$ cat src/rtl/pc_sequencer_if.sv
// Bus between execute-stage redirect logic and the fetch PC sequencer.
// The master drives the redirect request; the slave returns the fetch address and its qualifiers.
interface pc_sequencer_if;
    logic        Stall;
    logic        ExValid;
    logic        Diverge;
    logic [31:0] Target;
    logic [31:0] PC;
    logic [31:0] PCPlus4;
    logic        InstValid;
    logic        Flush;
    logic        Misaligned;
    logic [15:0] RedirectCount;

    modport master (
        output Stall, ExValid, Diverge, Target,
        input  PC, PCPlus4, InstValid, Flush, Misaligned, RedirectCount
    );

    modport slave (
        input  Stall, ExValid, Diverge, Target,
        output PC, PCPlus4, InstValid, Flush, Misaligned, RedirectCount
    );
endinterface

$ cat src/rtl/pc_sequencer.sv
// Fetch-stage PC sequencer: holds the fetch PC and squashes wrong-path fetches after a taken redirect.
// Every output is registered, so no combinational path runs from Diverge to IMem.
module pc_sequencer #(
    parameter logic [31:0] RESET_PC    = 32'h0000_2000,
    parameter int          KILL_CYCLES = 2
) (
    input  logic          clk,
    input  logic          rst_n,
    pc_sequencer_if.slave bus
);
    typedef enum logic [1:0] {START, RUN, FLUSH} state_t;

    localparam logic [1:0] KILL_RELOAD = 2'(KILL_CYCLES - 1);

    state_t      state, state_nxt;
    logic [1:0]  kill_cnt, kill_cnt_nxt;
    logic [31:0] pc_q, pc_nxt;
    logic [31:0] pc_plus4_q;
    logic        inst_valid_q, inst_valid_nxt;
    logic        flush_q, flush_nxt;
    logic        misaligned_q, misaligned_nxt;
    logic [15:0] redir_cnt_q, redir_cnt_nxt;
    logic        redirect;

    // Bit 0 is dropped so JALR targets land on a halfword boundary.
    function automatic logic [31:0] effective_target(input logic [31:0] t);
        return t & 32'hFFFF_FFFE;
    endfunction

    assign redirect = bus.ExValid & bus.Diverge;

    always_comb begin
        state_nxt      = state;
        kill_cnt_nxt   = kill_cnt;
        pc_nxt         = pc_q;
        inst_valid_nxt = inst_valid_q;
        flush_nxt      = flush_q;
        misaligned_nxt = misaligned_q;
        redir_cnt_nxt  = redir_cnt_q;

        // A redirect beats Stall in RUN and restarts the squash window in FLUSH.
        if (state != START && redirect) begin
            pc_nxt         = effective_target(bus.Target);
            state_nxt      = FLUSH;
            kill_cnt_nxt   = KILL_RELOAD;
            flush_nxt      = 1'b1;
            inst_valid_nxt = 1'b0;
            redir_cnt_nxt  = redir_cnt_q + 16'd1;
            misaligned_nxt = misaligned_q | bus.Target[1];
        end else begin
            case (state)
                START: begin
                    if (!bus.Stall) begin
                        pc_nxt         = RESET_PC + 32'd4;
                        inst_valid_nxt = 1'b1;
                        state_nxt      = RUN;
                    end
                end
                RUN: begin
                    if (!bus.Stall) begin
                        pc_nxt         = pc_q + 32'd4;
                        inst_valid_nxt = 1'b1;
                    end
                end
                FLUSH: begin
                    pc_nxt         = pc_q + 32'd4;
                    inst_valid_nxt = 1'b1;
                    if (kill_cnt == 2'd0) begin
                        flush_nxt = 1'b0;
                        state_nxt = RUN;
                    end else begin
                        kill_cnt_nxt = kill_cnt - 2'd1;
                    end
                end
                default: state_nxt = START;
            endcase
        end
    end

    always_ff @(posedge clk or negedge rst_n) begin
        if (!rst_n) begin
            state        <= START;
            kill_cnt     <= 2'd0;
            pc_q         <= RESET_PC;
            pc_plus4_q   <= RESET_PC + 32'd4;
            inst_valid_q <= 1'b0;
            flush_q      <= 1'b0;
            misaligned_q <= 1'b0;
            redir_cnt_q  <= 16'd0;
        end else begin
            state        <= state_nxt;
            kill_cnt     <= kill_cnt_nxt;
            pc_q         <= pc_nxt;
            pc_plus4_q   <= pc_nxt + 32'd4;
            inst_valid_q <= inst_valid_nxt;
            flush_q      <= flush_nxt;
            misaligned_q <= misaligned_nxt;
            redir_cnt_q  <= redir_cnt_nxt;
        end
    end

    assign bus.PC            = pc_q;
    assign bus.PCPlus4       = pc_plus4_q;
    assign bus.InstValid     = inst_valid_q;
    assign bus.Flush         = flush_q;
    assign bus.Misaligned    = misaligned_q;
    assign bus.RedirectCount = redir_cnt_q;
endmodule

$ cat src/flat_wrapper.sv
// flat-port wrapper written by rule: the top's interface ports become plain ports
module pc_sequencer_flat 
#(
    parameter logic [31:0] RESET_PC    = 32'h0000_2000,
    parameter int          KILL_CYCLES = 2
)
  (clk, rst_n, bus_Stall, bus_ExValid, bus_Diverge, bus_Target, bus_PC, bus_PCPlus4, bus_InstValid, bus_Flush, bus_Misaligned, bus_RedirectCount);
  pc_sequencer_if bus_i ();
  input  logic clk;
  input  logic rst_n;
  input wire logic [$bits(bus_i.Stall)-1:0] bus_Stall;
  input wire logic [$bits(bus_i.ExValid)-1:0] bus_ExValid;
  input wire logic [$bits(bus_i.Diverge)-1:0] bus_Diverge;
  input wire logic [$bits(bus_i.Target)-1:0] bus_Target;
  output wire logic [$bits(bus_i.PC)-1:0] bus_PC;
  output wire logic [$bits(bus_i.PCPlus4)-1:0] bus_PCPlus4;
  output wire logic [$bits(bus_i.InstValid)-1:0] bus_InstValid;
  output wire logic [$bits(bus_i.Flush)-1:0] bus_Flush;
  output wire logic [$bits(bus_i.Misaligned)-1:0] bus_Misaligned;
  output wire logic [$bits(bus_i.RedirectCount)-1:0] bus_RedirectCount;
  assign bus_i.Stall = bus_Stall;
  assign bus_i.ExValid = bus_ExValid;
  assign bus_i.Diverge = bus_Diverge;
  assign bus_i.Target = bus_Target;
  assign bus_PC = bus_i.PC;
  assign bus_PCPlus4 = bus_i.PCPlus4;
  assign bus_InstValid = bus_i.InstValid;
  assign bus_Flush = bus_i.Flush;
  assign bus_Misaligned = bus_i.Misaligned;
  assign bus_RedirectCount = bus_i.RedirectCount;
  pc_sequencer #(.RESET_PC(RESET_PC), .KILL_CYCLES(KILL_CYCLES)) u_core (.clk(clk), .rst_n(rst_n), .bus(bus_i));
endmodule
$ cat config.mk
export PLATFORM = asap7
export DESIGN_NAME = pc_sequencer_flat
export DESIGN_NICKNAME = d
export VERILOG_FILES = /design/src/rtl/pc_sequencer_if.sv /design/src/rtl/pc_sequencer.sv /design/src/flat_wrapper.sv
export SDC_FILE = /design/constraint.sdc
export NUM_CORES = 1
export LEC_CHECK = 0
export ABC_AREA = 0
export BUFFER_PORTS_ARGS = -buffer_cell BUFx2_ASAP7_75t_R
export CORE_UTILIZATION = 55
export CORNER = WC
export DETAILED_ROUTE_END_ITERATION = 7
export HOLD_SLACK_MARGIN = 15.0
export PLACE_DENSITY = 0.85
export SETUP_SLACK_MARGIN = 30.0
export SLEW_MARGIN = 10
export SYNTH_ARGS = -nofsm -noshare
export SYNTH_HDL_FRONTEND = slang
export SYNTH_SLANG_ARGS = --single-unit
$ cat constraint.sdc
# times in ps, capacitances in fF
create_clock -name clk -period 1230 [get_ports clk]
set_clock_uncertainty 15 [all_clocks]
set_input_delay 123 -clock clk [delete_from_list [all_inputs] [get_ports clk]]
set_output_delay 123 -clock clk [all_outputs]
set_load 1 [all_outputs]
==> results of run 1 <==
==> per-stage QoR <==
step                      power (mW)  setup slack (ps)  std cells
final                          0.291               276        779
after global routing           0.302               248        779
after CTS                      0.291               282        779
after detailed placement       0.254               291        763
after global placement         0.252               305        763
after floorplan                0.231               503        604
==> registers in the layout, indices dropped and copies added (netlist names) <==
name                      cells
u_core.bus.RedirectCount     16
u_core.kill_cnt               2
u_core.bus.PC                32
u_core.bus.InstValid          1
u_core.bus.PCPlus4           30
u_core.bus.Misaligned         1
u_core.state                  2
u_core.bus.Flush              1
==> where the power goes <==
| part | switching, mW | internal [mW] |
|---|---|---|
| clock network | 0.0209 | 0.0166 |
| logic | 0.0703 | 0.0714 |
| registers | 0.0214 | 0.0897 |
==> cell type report <==
class	instances	area share, %
Multi-Input combinational cell	290	38.2
Sequential cell	85	37.4
Timing Repair Buffer	120	10.2
Inverter	99	5.16
Tie cell	85	4.32
Tap cell	84	2.84
Clock buffer	13	1.64
Clock inverter	3	0.271
==> how the worst min path moves through the flow <==
stage | start | end | slack, ps | depth (start not counted)
floorplan | u_core.bus.Flush | u_core.bus.Flush | 65 | 1
global placement | u_core.bus.Flush | u_core.bus.Flush | 68 | 1
detailed placement | u_core.bus.Flush | u_core.bus.Flush | 70 | 1
CTS | bus_Target[1] | u_core.bus.Misaligned | 43 | 2
global route | bus_Target[1] | u_core.bus.Misaligned | 37 | 2
finish | rst_n | u_core.bus.PCPlus4[20] | 42 | 1
==> worst register-to-register path: cells and delay by family (launching register included) <==
family | cells | stage delay (ps)
xor gates and xnor gates | 1 | 46
buffers and inverters | 1 | 83
DFF | 1 | 166
and+or+nand+nor | 8 | 614
==> cell usage in the layout (no fill, tap or decap), types with 11 or more instances in the layout <==
master and instances:
AND2x2_ASAP7_75t_R 26, AND3x1_ASAP7_75t_R 15, AO21x1_ASAP7_75t_R 25, AO32x1_ASAP7_75t_R 17
BUFx2_ASAP7_75t_R 121, DFFASRHQNx1_ASAP7_75t_R 85, INVx1_ASAP7_75t_R 95, NAND2x1_ASAP7_75t_R 17
NOR2x1_ASAP7_75t_R 14, OA211x2_ASAP7_75t_R 12, OR2x2_ASAP7_75t_R 11, OR3x1_ASAP7_75t_R 25
OR4x1_ASAP7_75t_R 17, TIEHIx1_ASAP7_75t_R 85, XNOR2x2_ASAP7_75t_R 24
==> cells by family (layout without fill, tap and decap cells) <==
logic type	count (synthesis)	in the layout	share of synthesized area (%)
buffers and inverters	144	235	11.7
other	1	85	0.0593
AND/OR/NAND/NOR	149	149	19.4
flip-flops	85	85	43.7
AO/OA/AOI/OAI	101	101	16.4
XOR/XNOR	40	40	8.81
==> routing by layer <==
metal	vias to the layer above	global-route usage, %	part of all wire [%]	wire [um]
M1	1977	-	-	-
M2	2934	23.4	32	498
M3	496	21.5	49	770
M4	79	3.63	15	230
M5	0	3.74	4.6	72
M6	0	0	0	0
M7	-	0	0	0
==> reports/results.txt, run 1 <==
fraction of layout cells with a size suffix above 1 = 36.3%
final-report setup violation count = 0
slowest CP cell = DFFASRHQNx1_ASAP7_75t_R
wire length of the first global-routing pass = 2480 um
detailed-routing iteration count for the pre-antenna-repair pass = 4
nets@finish = 727
post-synthesis area per instance = 0.142 um^2
standard-cell rows = 42
Synth Register Bits = 85
Synth warnings = 1
remaining global-route overflow = 0
vias = 5,486
detailed router's first-iteration violation count = 133
core occupancy in the finished layout = 66.1%
maximum number of pins on one net before global-route repair = 51
post-cts gate resize count = 0
category of the worst setup path launch point = flip-flop
overall die width = 13.6 um
signed area change from the synthesized netlist to the final layout = 16.8%
Worst Setup Path Type = flip-flop to flip-flop
RR Endpoint = u_core.bus.RedirectCount[15]
cells along the critical path = NAND2x1 -> NAND2x1 -> BUFx2 -> OR3x1 -> OR3x1 -> OR3x1 -> OR3x1 -> OR3x1 -> OR3x1 -> XNOR2x2
Finished Cell Area = 86.2 um^2
Core Area = 130 um^2
power per unit of standard cell area = 3380 nW/um^2
vertical die dimension = 13.6 um
unrepaired setup endpoints after global routing = false
detailed-route wire length = 1570 um
Min Clock Period, post-route = 954 ps
leading post-synthesis cells by instance count = INVx1_ASAP7_75t_R, DFFASRHQNx1_ASAP7_75t_R, AND2x2_ASAP7_75t_R, AO21x1_ASAP7_75t_R, OR3x1_ASAP7_75t_R
transition time at the pin with the least slew margin = 253 ps
endpoint type of the worst setup path = flip-flop
VDD IR max = 0.00118 V
CP endpoint = u_core.bus.RedirectCount[15]
worst setup path startpoint = u_core.state[1]
count of buffering cells on the critical path with inverters included = 1
buffers inserted during post-CTS setup optimization = 0
largest buffer count on any clock path = 2
fin. max-slew vios = 0
register-to-register setup slack = 276 ps
CTS tree = done
Worst Hold Slack = 42.3 ps
Multi-input gate area = 32.9 um^2
Buffers on Ports = 118
critical path's largest stage delay = 166 ps
detail-routed via count per cell = 7.04
proportion of netlist area held by the largest area contributor = 43.7%
clock tree root buffer cell = BUFx4_ASAP7_75t_R
depth of the critical timing path with buffers and inverters included = 10
number of clock sinks = 85
critical path arrival = 1005 ps
cell with the most instances after synthesis = INVx1_ASAP7_75t_R
Leakage = 828 nW
total half-perimeter wirelength after legalization and detailed placement = 1210 um
Total Die Area = 184 um^2
gate count of the mapped netlist = 520
clk slew on worst S/H paths = 39 ps
critical path peak fanout = 18
R2R Path Start = u_core.state[1]
number of max-cap violations = 0
Critical Path RT = 1280 ps
run status = finished clean
routed wire length per instance = 2.02 um
path class of the lowest-slack min-delay path = input pin to asynchronous set/reset pin
register cell area after layout = 32.2 um^2
Post-DRT Antenna Nets = 0
area after detailed placement = 84.5 um^2
final weighted congestion in routability-driven placement = 0.590
worst slew margin relative to its limit = 21.0%
most area-hungry cell type in the Yosys netlist = DFFASRHQNx1_ASAP7_75t_R
most frequent CP cell = OR3x1_ASAP7_75t_R
number of buffers inserted during clock tree synthesis = 9
count of distinct cell types in the synthesized netlist = 45
top_reg_cell synth = DFFASRHQNx1_ASAP7_75t_R
Remaining DRCs = 0
I/O pins = 120
number of global-route vias before repair = 5,201
filler cell count = 664
sequential-to-total area share from yosys stat = 43.7%
summed negative setup slack over all endpoints = 0 ps
maximum frequency from static timing analysis = 1.05 GHz
ranking of synthesized cells by area = DFFASRHQNx1_ASAP7_75t_R, INVx1_ASAP7_75t_R, XNOR2x2_ASAP7_75t_R
combined global-route utilization of all metal layers = 10.6%
top cell family by delay on the critical path = simple AND/OR/NAND/NOR gates
clock insertion delay at the later pin of the skew report = 95 ps
fraction of registers with async set/reset = 100%
final antenna diode count = 0
final critical-path share of the clock period = 77.6%
Worst R2R Path Depth = 10
synthesized area = 73.8 um^2
hold buffer count at cts = 0
H-tree levels = 3
final-report hold violation count = 0
starting utilization of the core area = 56.6%
No activity file was read; power rests on OpenSTA's default activity.
==> inputs of run 2 (changes only) <==
- ABC_AREA: 0 -> 1
- PLACE_DENSITY: 0.85 -> 0.84
- clock period: 1230 -> 929 ps (I/O delays scaled with it)
==> run 2 against run 1 <==
Non-clock buffer count is 6 higher. Largest cell class unchanged. Critical path depth is 3 higher. Register-to-register slack worse by 190 ps. Highest routed layer unchanged. Synthesized cell count is 26% higher. Critical endpoint is now u_core.bus.PCPlus4[28]. Via count is 8.6% higher. Cell count is 23% higher.
==> reports/results.txt, run 2 <==
Buffers on Ports = 118 (unchanged)
power per unit of standard cell area = 4620 nW/um^2 (was 3380 nW/um^2)
synthesized area = 84.2 um^2 (was 73.8 um^2)
Core Area = 150 um^2 (was 130 um^2)
detail-routed via count per cell = 6.23 (was 7.04)
CP endpoint = u_core.bus.PCPlus4[28] (was u_core.bus.RedirectCount[15])
leading post-synthesis cells by instance count = INVx1_ASAP7_75t_R, NOR2x1_ASAP7_75t_R, DFFASRHQNx1_ASAP7_75t_R, NAND2x1_ASAP7_75t_R, AOI21x1_ASAP7_75t_R (was INVx1_ASAP7_75t_R, DFFASRHQNx1_ASAP7_75t_R, AND2x2_ASAP7_75t_R, AO21x1_ASAP7_75t_R, OR3x1_ASAP7_75t_R)
wire length of the first global-routing pass = 2620 um (was 2480 um)
CTS tree = done (unchanged)
R2R Path Start = u_core.state[1] (unchanged)
nets@finish = 898 (was 727)
Leakage = 956 nW (was 828 nW)
final antenna diode count = 0 (unchanged)
gate count of the mapped netlist = 654 (was 520)
Min Clock Period, post-route = 840 ps (was 954 ps)
fraction of registers with async set/reset = 100% (unchanged)
worst slew margin relative to its limit = 29.0% (was 21.0%)
combined global-route utilization of all metal layers = 9.90% (was 10.6%)
post-cts gate resize count = 0 (unchanged)
VDD IR max = 0.00117 V (was 0.00118 V)
clock tree root buffer cell = BUFx4_ASAP7_75t_R (unchanged)
M3 routed WL = 792 um (was 770 um)
number of buffers inserted during clock tree synthesis = 9 (unchanged)
critical path peak fanout = 11 (was 18)
H-tree levels = 3 (unchanged)
number of clock sinks = 85 (unchanged)
standard-cell rows = 45 (was 42)
M2 wire length = 579 um (was 498 um)
Power, Total = 0.463 mW (was 0.291 mW)
Detail Route M4 WL = 198 um (was 230 um)
clock insertion delay at the later pin of the skew report = 95 ps (about the same)
Synth Register Bits = 85 (unchanged)
Remaining DRCs = 0 (unchanged)
post-synthesis area per instance = 0.129 um^2 (was 0.142 um^2)
ranking of synthesized cells by area = DFFASRHQNx1_ASAP7_75t_R, NOR2x1_ASAP7_75t_R, INVx1_ASAP7_75t_R (was DFFASRHQNx1_ASAP7_75t_R, INVx1_ASAP7_75t_R, XNOR2x2_ASAP7_75t_R)
RR Endpoint = u_core.bus.PCPlus4[28] (was u_core.bus.RedirectCount[15])
detailed-route wire length = 1630 um (was 1570 um)
count of distinct cell types in the synthesized netlist = 36 (was 45)
largest buffer count on any clock path = 2 (unchanged)
vias = 5,958 (was 5,486)
Critical Path RT = 982 ps (was 1280 ps)
Worst R2R Path Depth = 13 (was 10)
most area-hungry cell type in the Yosys netlist = DFFASRHQNx1_ASAP7_75t_R (unchanged)
endpoint type of the worst setup path = flip-flop (unchanged)
top_reg_cell synth = DFFASRHQNx1_ASAP7_75t_R (unchanged)
sequential-to-total area share from yosys stat = 38.3% (was 43.7%)
final-report setup violation count = 0 (unchanged)
final-report hold violation count = 0 (unchanged)
vertical die dimension = 14.4 um (was 13.6 um)
worst setup path startpoint = u_core.state[1] (unchanged)
category of the worst setup path launch point = flip-flop (unchanged)
proportion of netlist area held by the largest area contributor = 38.3% (was 43.7%)
Worst Setup Path Type = flip-flop to flip-flop (unchanged)
total half-perimeter wirelength after legalization and detailed placement = 1320 um (was 1210 um)
clk slew on worst S/H paths = 37 ps (was 39 ps)
final critical-path share of the clock period = 90.4% (was 77.6%)
most frequent standard cell in the layout excluding fill and tap cells = INVx1_ASAP7_75t_R (was BUFx2_ASAP7_75t_R)
path class of the lowest-slack min-delay path = input pin to flip-flop (was input pin to asynchronous set/reset pin)
final weighted congestion in routability-driven placement = 0.584 (was 0.590)
maximum number of pins on one net before global-route repair = 64 (was 51)
Post-DRT Antenna Nets = 0 (unchanged)
number of global-route vias before repair = 5,636 (was 5,201)
run status = finished clean (unchanged)
starting utilization of the core area = 56.3% (was 56.6%)
number of max-cap violations = 0 (unchanged)
remaining global-route overflow = 0 (unchanged)
routed wire length per instance = 1.71 um (was 2.02 um)
maximum frequency from static timing analysis = 1.19 GHz (was 1.05 GHz)
fin. max-slew vios = 0 (unchanged)
filler cell count = 826 (was 664)
I/O pins = 120 (unchanged)
detailed router's first-iteration violation count = 117 (was 133)
overall die width = 14.4 um (was 13.6 um)
detailed-routing iteration count for the pre-antenna-repair pass = 4 (unchanged)
Synth warnings = 1 (unchanged)
signed area change from the synthesized netlist to the final layout = 19.0% (was 16.8%)
most used cells in the layout excluding fill and tap cells = INVx1_ASAP7_75t_R, BUFx2_ASAP7_75t_R, NOR2x1_ASAP7_75t_R (was BUFx2_ASAP7_75t_R, INVx1_ASAP7_75t_R, DFFASRHQNx1_ASAP7_75t_R, TIEHIx1_ASAP7_75t_R, AND2x2_ASAP7_75t_R)
cell with the most instances after synthesis = INVx1_ASAP7_75t_R (unchanged)
unrepaired setup endpoints after global routing = false (unchanged)
Total Die Area = 207 um^2 (was 184 um^2)
fraction of layout cells with a size suffix above 1 = 27.4% (was 36.3%)
transition time at the pin with the least slew margin = 227 ps (was 253 ps)
register-to-register setup slack = 89 ps (was 276 ps)
critical path arrival = 892 ps (was 1005 ps)
number of flip-flops in the largest register = 32 (unchanged)
summed negative setup slack over all endpoints = 0 ps (unchanged)
## run 2: changes by cell type after synthesis, moves of 9 or more
cell                 previous run  this run
AO32x1_ASAP7_75t_R             17         1
AOI21x1_ASAP7_75t_R             8        45
BUFx3_ASAP7_75t_R              17         1
INVx1_ASAP7_75t_R              95       137
NAND2x1_ASAP7_75t_R            17        68
NOR2x1_ASAP7_75t_R             14        89
NOR2x2_ASAP7_75t_R              0        10
OA211x2_ASAP7_75t_R            12         1
OAI21x1_ASAP7_75t_R             6        38
OR2x2_ASAP7_75t_R              11         2
OR3x1_ASAP7_75t_R              25         3
OR4x1_ASAP7_75t_R              17         0
XNOR2x2_ASAP7_75t_R            24         1
XOR2x2_ASAP7_75t_R             10        30
## run 2: what timing repair did
item,4_1_cts,5_1_grt
endpoints found under the hold margin,2,2
hold buffers,1,2
setup buffers,0,0
## run 2: cell type report
type,count,area [um^2],share of cell area (%)
Clock buffer,14,1.72,1.72
Clock inverter,2,0.160,0.160
Inverter,142,6.36,6.34
Multi-Input combinational cell,412,44.2,44.1
Sequential cell,85,32.2,32.2
Tap cell,90,2.62,2.62
Tie cell,85,3.72,3.71
Timing Repair Buffer,126,9.21,9.20
## run 2: worst max-delay path, cell delays in order, from the launching register on
cell and delay (ps):
DFFASRHQNx1_ASAP7_75t_R 162, INVx4_ASAP7_75t_R 53, NAND2x2_ASAP7_75t_R 46, AOI21x1_ASAP7_75t_R 82, NAND2x2_ASAP7_75t_R 83, NOR2x1_ASAP7_75t_R 36
AOI21x1_ASAP7_75t_R 40, NOR2x1_ASAP7_75t_R 36, NAND2x1_ASAP7_75t_R 35, NOR2x2_ASAP7_75t_R 35, NAND3x2_ASAP7_75t_R 59, NOR3x1_ASAP7_75t_R 58
AND2x2_ASAP7_75t_R 49, NOR2x2_ASAP7_75t_R 15
## run 2: worst min-delay path by stage
stage / slack, ps / cells after the start / endpoint / start
2_1_floorplan: 35 / 0 / u_core.bus.PCPlus4[13] / rst_n
3_3_place_gp: 73 / 1 / u_core.bus.RedirectCount[15] / u_core.bus.RedirectCount[15]
3_5_place_dp: 74 / 1 / u_core.bus.RedirectCount[15] / u_core.bus.RedirectCount[15]
4_1_cts: 15 / 3 / u_core.bus.PC[11] / bus_Target[11]
5_1_grt: 16 / 3 / u_core.bus.PC[26] / bus_Target[26]
6_report: 20 / 3 / u_core.bus.PC[3] / bus_Target[3]
## run 2: metrics by stage
stage               hold slack [ps]  area, um^2  setup WS (ps)  std cells  util, %
floorplan                      35.1        87.9            283        738        -
global placement               73.2        98.1            102        937     65.6
detailed placement             73.6        98.1           97.0        937     65.6
finish                         20.0         100           89.5        956     67.0
CTS                            15.2         100           93.2        954     66.9
global route                   16.0         100           53.5        956     67.0
## run 2: cells by family after synthesis
logic type      share of synthesized area, %
compound gates                          18.4
xor+xnor                                5.91
buf+inv                                 9.18
flops                                   38.3
other cells                           0.0520
simple gates                            28.2
## run 2: per-layer routing
layer,GRT usage (%),share of wire [%]
M2,21.9,35
M3,19.7,49
M4,3.62,12
M5,3.33,3.7
M6,0,0
M7,0,0
## run 2: report_power, final
| group | switching (mW) | internal, mW | total (mW) |
|---|---|---|---|
| Clock | 0.0278 | 0.0272 | 0.0551 |
| Combinational | 0.143 | 0.107 | 0.250 |
| Sequential | 0.0296 | 0.128 | 0.157 |
==> inputs of run 3 (changes only) <==
- CORE_ASPECT_RATIO: unset -> 1.2
==> run 3 against run 2 <==
Sequential share of layout area decreased by 0.098 points. Power fell by 1.0%. Sequential power about the same. Critical path depth is the same. Clock power is 11% lower. Largest power group unchanged.
==> reports/results.txt, run 3 (synthesis gave the netlist of run 2 again) <==
run status = finished clean (unchanged)
routed wire length per instance = 1.72 um (was 1.71 um)
M3 track utilization from global routing = 21.3% (was 19.7%)
Buffers on Ports = 118 (unchanged)
vertical die dimension = 15.6 um (was 14.4 um)
path class of the lowest-slack min-delay path = input pin to asynchronous set/reset pin (was input pin to flip-flop)
Leakage = 955 nW (was 956 nW)
maximum number of pins on one net before global-route repair = 65 (was 64)
Total Die Area = 207 um^2 (about the same)
nets@finish = 903 (was 898)
count of buffering cells on the critical path with inverters included = 1 (unchanged)
post-cts gate resize count = 0 (unchanged)
M2 Resource Use GR = 21.3% (was 21.9%)
endpoint type of the worst setup path = flip-flop (unchanged)
vias = 5,978 (was 5,958)
RR Endpoint = u_core.bus.PCPlus4[28] (unchanged)
final weighted congestion in routability-driven placement = 0.559 (was 0.584)
unrepaired setup endpoints after global routing = false (unchanged)
Multi-input gate area = 44.2 um^2 (unchanged)
VDD IR max = 0.00247 V (was 0.00117 V)
critical path's largest stage delay = 164 ps (was 162 ps)
CTS tree = done (unchanged)
global routing M4 resource utilization = 3.24% (was 3.62%)
slowest CP cell = DFFASRHQNx1_ASAP7_75t_R (unchanged)
Post-DRT Antenna Nets = 0 (unchanged)
detailed router's first-iteration violation count = 69 (was 117)
H-tree levels = 3 (unchanged)
transition time at the pin with the least slew margin = 250 ps (was 227 ps)
final-report hold violation count = 0 (unchanged)
Worst R2R Path Depth = 13 (unchanged)
clock tree root buffer cell = BUFx4_ASAP7_75t_R (unchanged)
top cell family by delay on the critical path = simple AND/OR/NAND/NOR gates (unchanged)
overall die width = 13.3 um (was 14.4 um)
register-to-register setup slack = 96 ps (was 89 ps)
largest buffer count on any clock path = 2 (unchanged)
combined global-route utilization of all metal layers = 10.3% (was 9.90%)
fin. max-slew vios = 0 (unchanged)
Worst Setup Path Type = flip-flop to flip-flop (unchanged)
remaining global-route overflow = 0 (unchanged)
clock insertion delay at the later pin of the skew report = 98 ps (was 95 ps)
final critical-path share of the clock period = 89.6% (was 90.4%)
Core Area = 149 um^2 (was 150 um^2)
filler cell count = 872 (was 826)
critical path peak fanout = 11 (unchanged)
Min Clock Period, post-route = 833 ps (was 840 ps)
Remaining DRCs = 0 (unchanged)
detail-routed via count per cell = 6.17 (was 6.23)
register cell area after layout = 32.2 um^2 (unchanged)
maximum frequency from static timing analysis = 1.20 GHz (was 1.19 GHz)
number of global-route vias before repair = 5,670 (was 5,636)
final antenna diode count = 0 (unchanged)
clk slew on worst S/H paths = 41 ps (was 37 ps)
power per unit of standard cell area = 4560 nW/um^2 (was 4620 nW/um^2)
detailed-routing iteration count for the pre-antenna-repair pass = 4 (unchanged)
most frequent standard cell in the layout excluding fill and tap cells = INVx1_ASAP7_75t_R (unchanged)
number of clock sinks = 85 (unchanged)
I/O pins = 120 (unchanged)
R2R Path Start = u_core.state[1] (unchanged)
most used cells in the layout excluding fill and tap cells = INVx1_ASAP7_75t_R, BUFx2_ASAP7_75t_R, NOR2x1_ASAP7_75t_R (unchanged)
busiest layer in global routing = M2 (unchanged)
number of max-cap violations = 0 (unchanged)
Worst Hold Slack = 19.0 ps (was 20.0 ps)
category of the worst setup path launch point = flip-flop (unchanged)
cells along the critical path = INVx4 -> NAND2x2 -> AOI21x1 -> NAND2x2 -> NOR2x1 -> AOI21x1 -> NOR2x1 -> NAND2x1 -> NOR2x2 -> NAND3x2 -> NOR3x1 -> AND2x2 -> NOR2x2 (unchanged)
starting utilization of the core area = 56.7% (was 56.3%)
number of flip-flops in the largest register = 32 (unchanged)
standard-cell rows = 49 (was 45)
detailed-route wire length = 1670 um (was 1630 um)
number of buffers inserted during clock tree synthesis = 9 (unchanged)
total half-perimeter wirelength after legalization and detailed placement = 1350 um (was 1320 um)
critical path arrival = 888 ps (was 892 ps)
signed area change from the synthesized netlist to the final layout = 19.4% (was 19.0%)
Critical Path RT = 984 ps (was 982 ps)
final-report setup violation count = 0 (unchanged)
wire length of the first global-routing pass = 2710 um (was 2620 um)
worst slew margin relative to its limit = 21.8% (was 29.0%)
summed negative setup slack over all endpoints = 0 ps (unchanged)
fraction of layout cells with a size suffix above 1 = 27.8% (was 27.4%)
run 3: changes by cell type in the layout (fill, tap and decap cells not counted), sizes merged:
cell	previous run	this run
INV	144	148
BUF	140	141
run 3: final cells by class:
class,instances,share of cell area [%]
clock buffer,10,0.986
clock inverter,6,0.580
inverter,142,6.32
multi-input combinational,412,44.0
sequential,85,32.1
tap,98,2.84
tie,85,3.70
timing repair buffer,131,9.54
run 3: routing by layer:
metal  vias to the layer above  part of all wire (%)  routed length (um)
M1                        2346                     -                   -
M2                        3179                    33                 548
M3                         369                    50                 833
M4                          84                    12                 196
M5                           0                   5.4                  90
M6                           0                     0                   0
M7                           -                     0                   0
run 3: repair_timing:
action,4_1_cts,5_1_grt
hold buffers,5,2
setup buffers,0,0
endpoints found under the hold margin,6,2
run 3: worst max-delay path by stage:
stage	slack [ps]	startpoint	to	cells past startpoint
after global placement	113	u_core.state[1]	u_core.bus.PCPlus4[28]	13
after floorplan	283	u_core.state[1]	u_core.bus.PCPlus4[28]	13
after CTS	100	u_core.state[1]	u_core.bus.PCPlus4[28]	13
after detailed placement	107	u_core.state[1]	u_core.bus.PCPlus4[28]	13
after global routing	63	u_core.state[1]	u_core.bus.PCPlus4[28]	13
final	96	u_core.state[1]	u_core.bus.PCPlus4[28]	13
run 3: power by group:
group	switching (mW)	total, mW	internal (mW)
clock	0.0316	0.0493	0.0176
sequential	0.0298	0.157	0.127
combinational	0.143	0.251	0.108
total	0.204	0.458	0.253
run 3: stage by stage:
| step | utilization (%) | cells | area [um^2] | worst slack [ps] | total power [mW] |
|---|---|---|---|---|---|
| 5_1_grt | 67.6 | 969 | 101 | 62.6 | 0.478 |
| 3_5_place_dp | 66.2 | 946 | 98.4 | 107 | 0.412 |
| 4_1_cts | 67.5 | 967 | 100 | 100 | 0.460 |
| 2_1_floorplan | - | 738 | 87.9 | 283 | 0.350 |
| 3_3_place_gp | 66.2 | 946 | 98.4 | 113 | 0.409 |
| 6_report | 67.6 | 969 | 101 | 96.2 | 0.458 |
run 3: worst register-to-register path: cells and delay by family (launching register included):
kind | cells | stage delay, ps
buffers and inverters | 1 | 51
DFF | 1 | 164
AOI/OAI and AO/OA | 2 | 119
and+or+nand+nor | 10 | 457
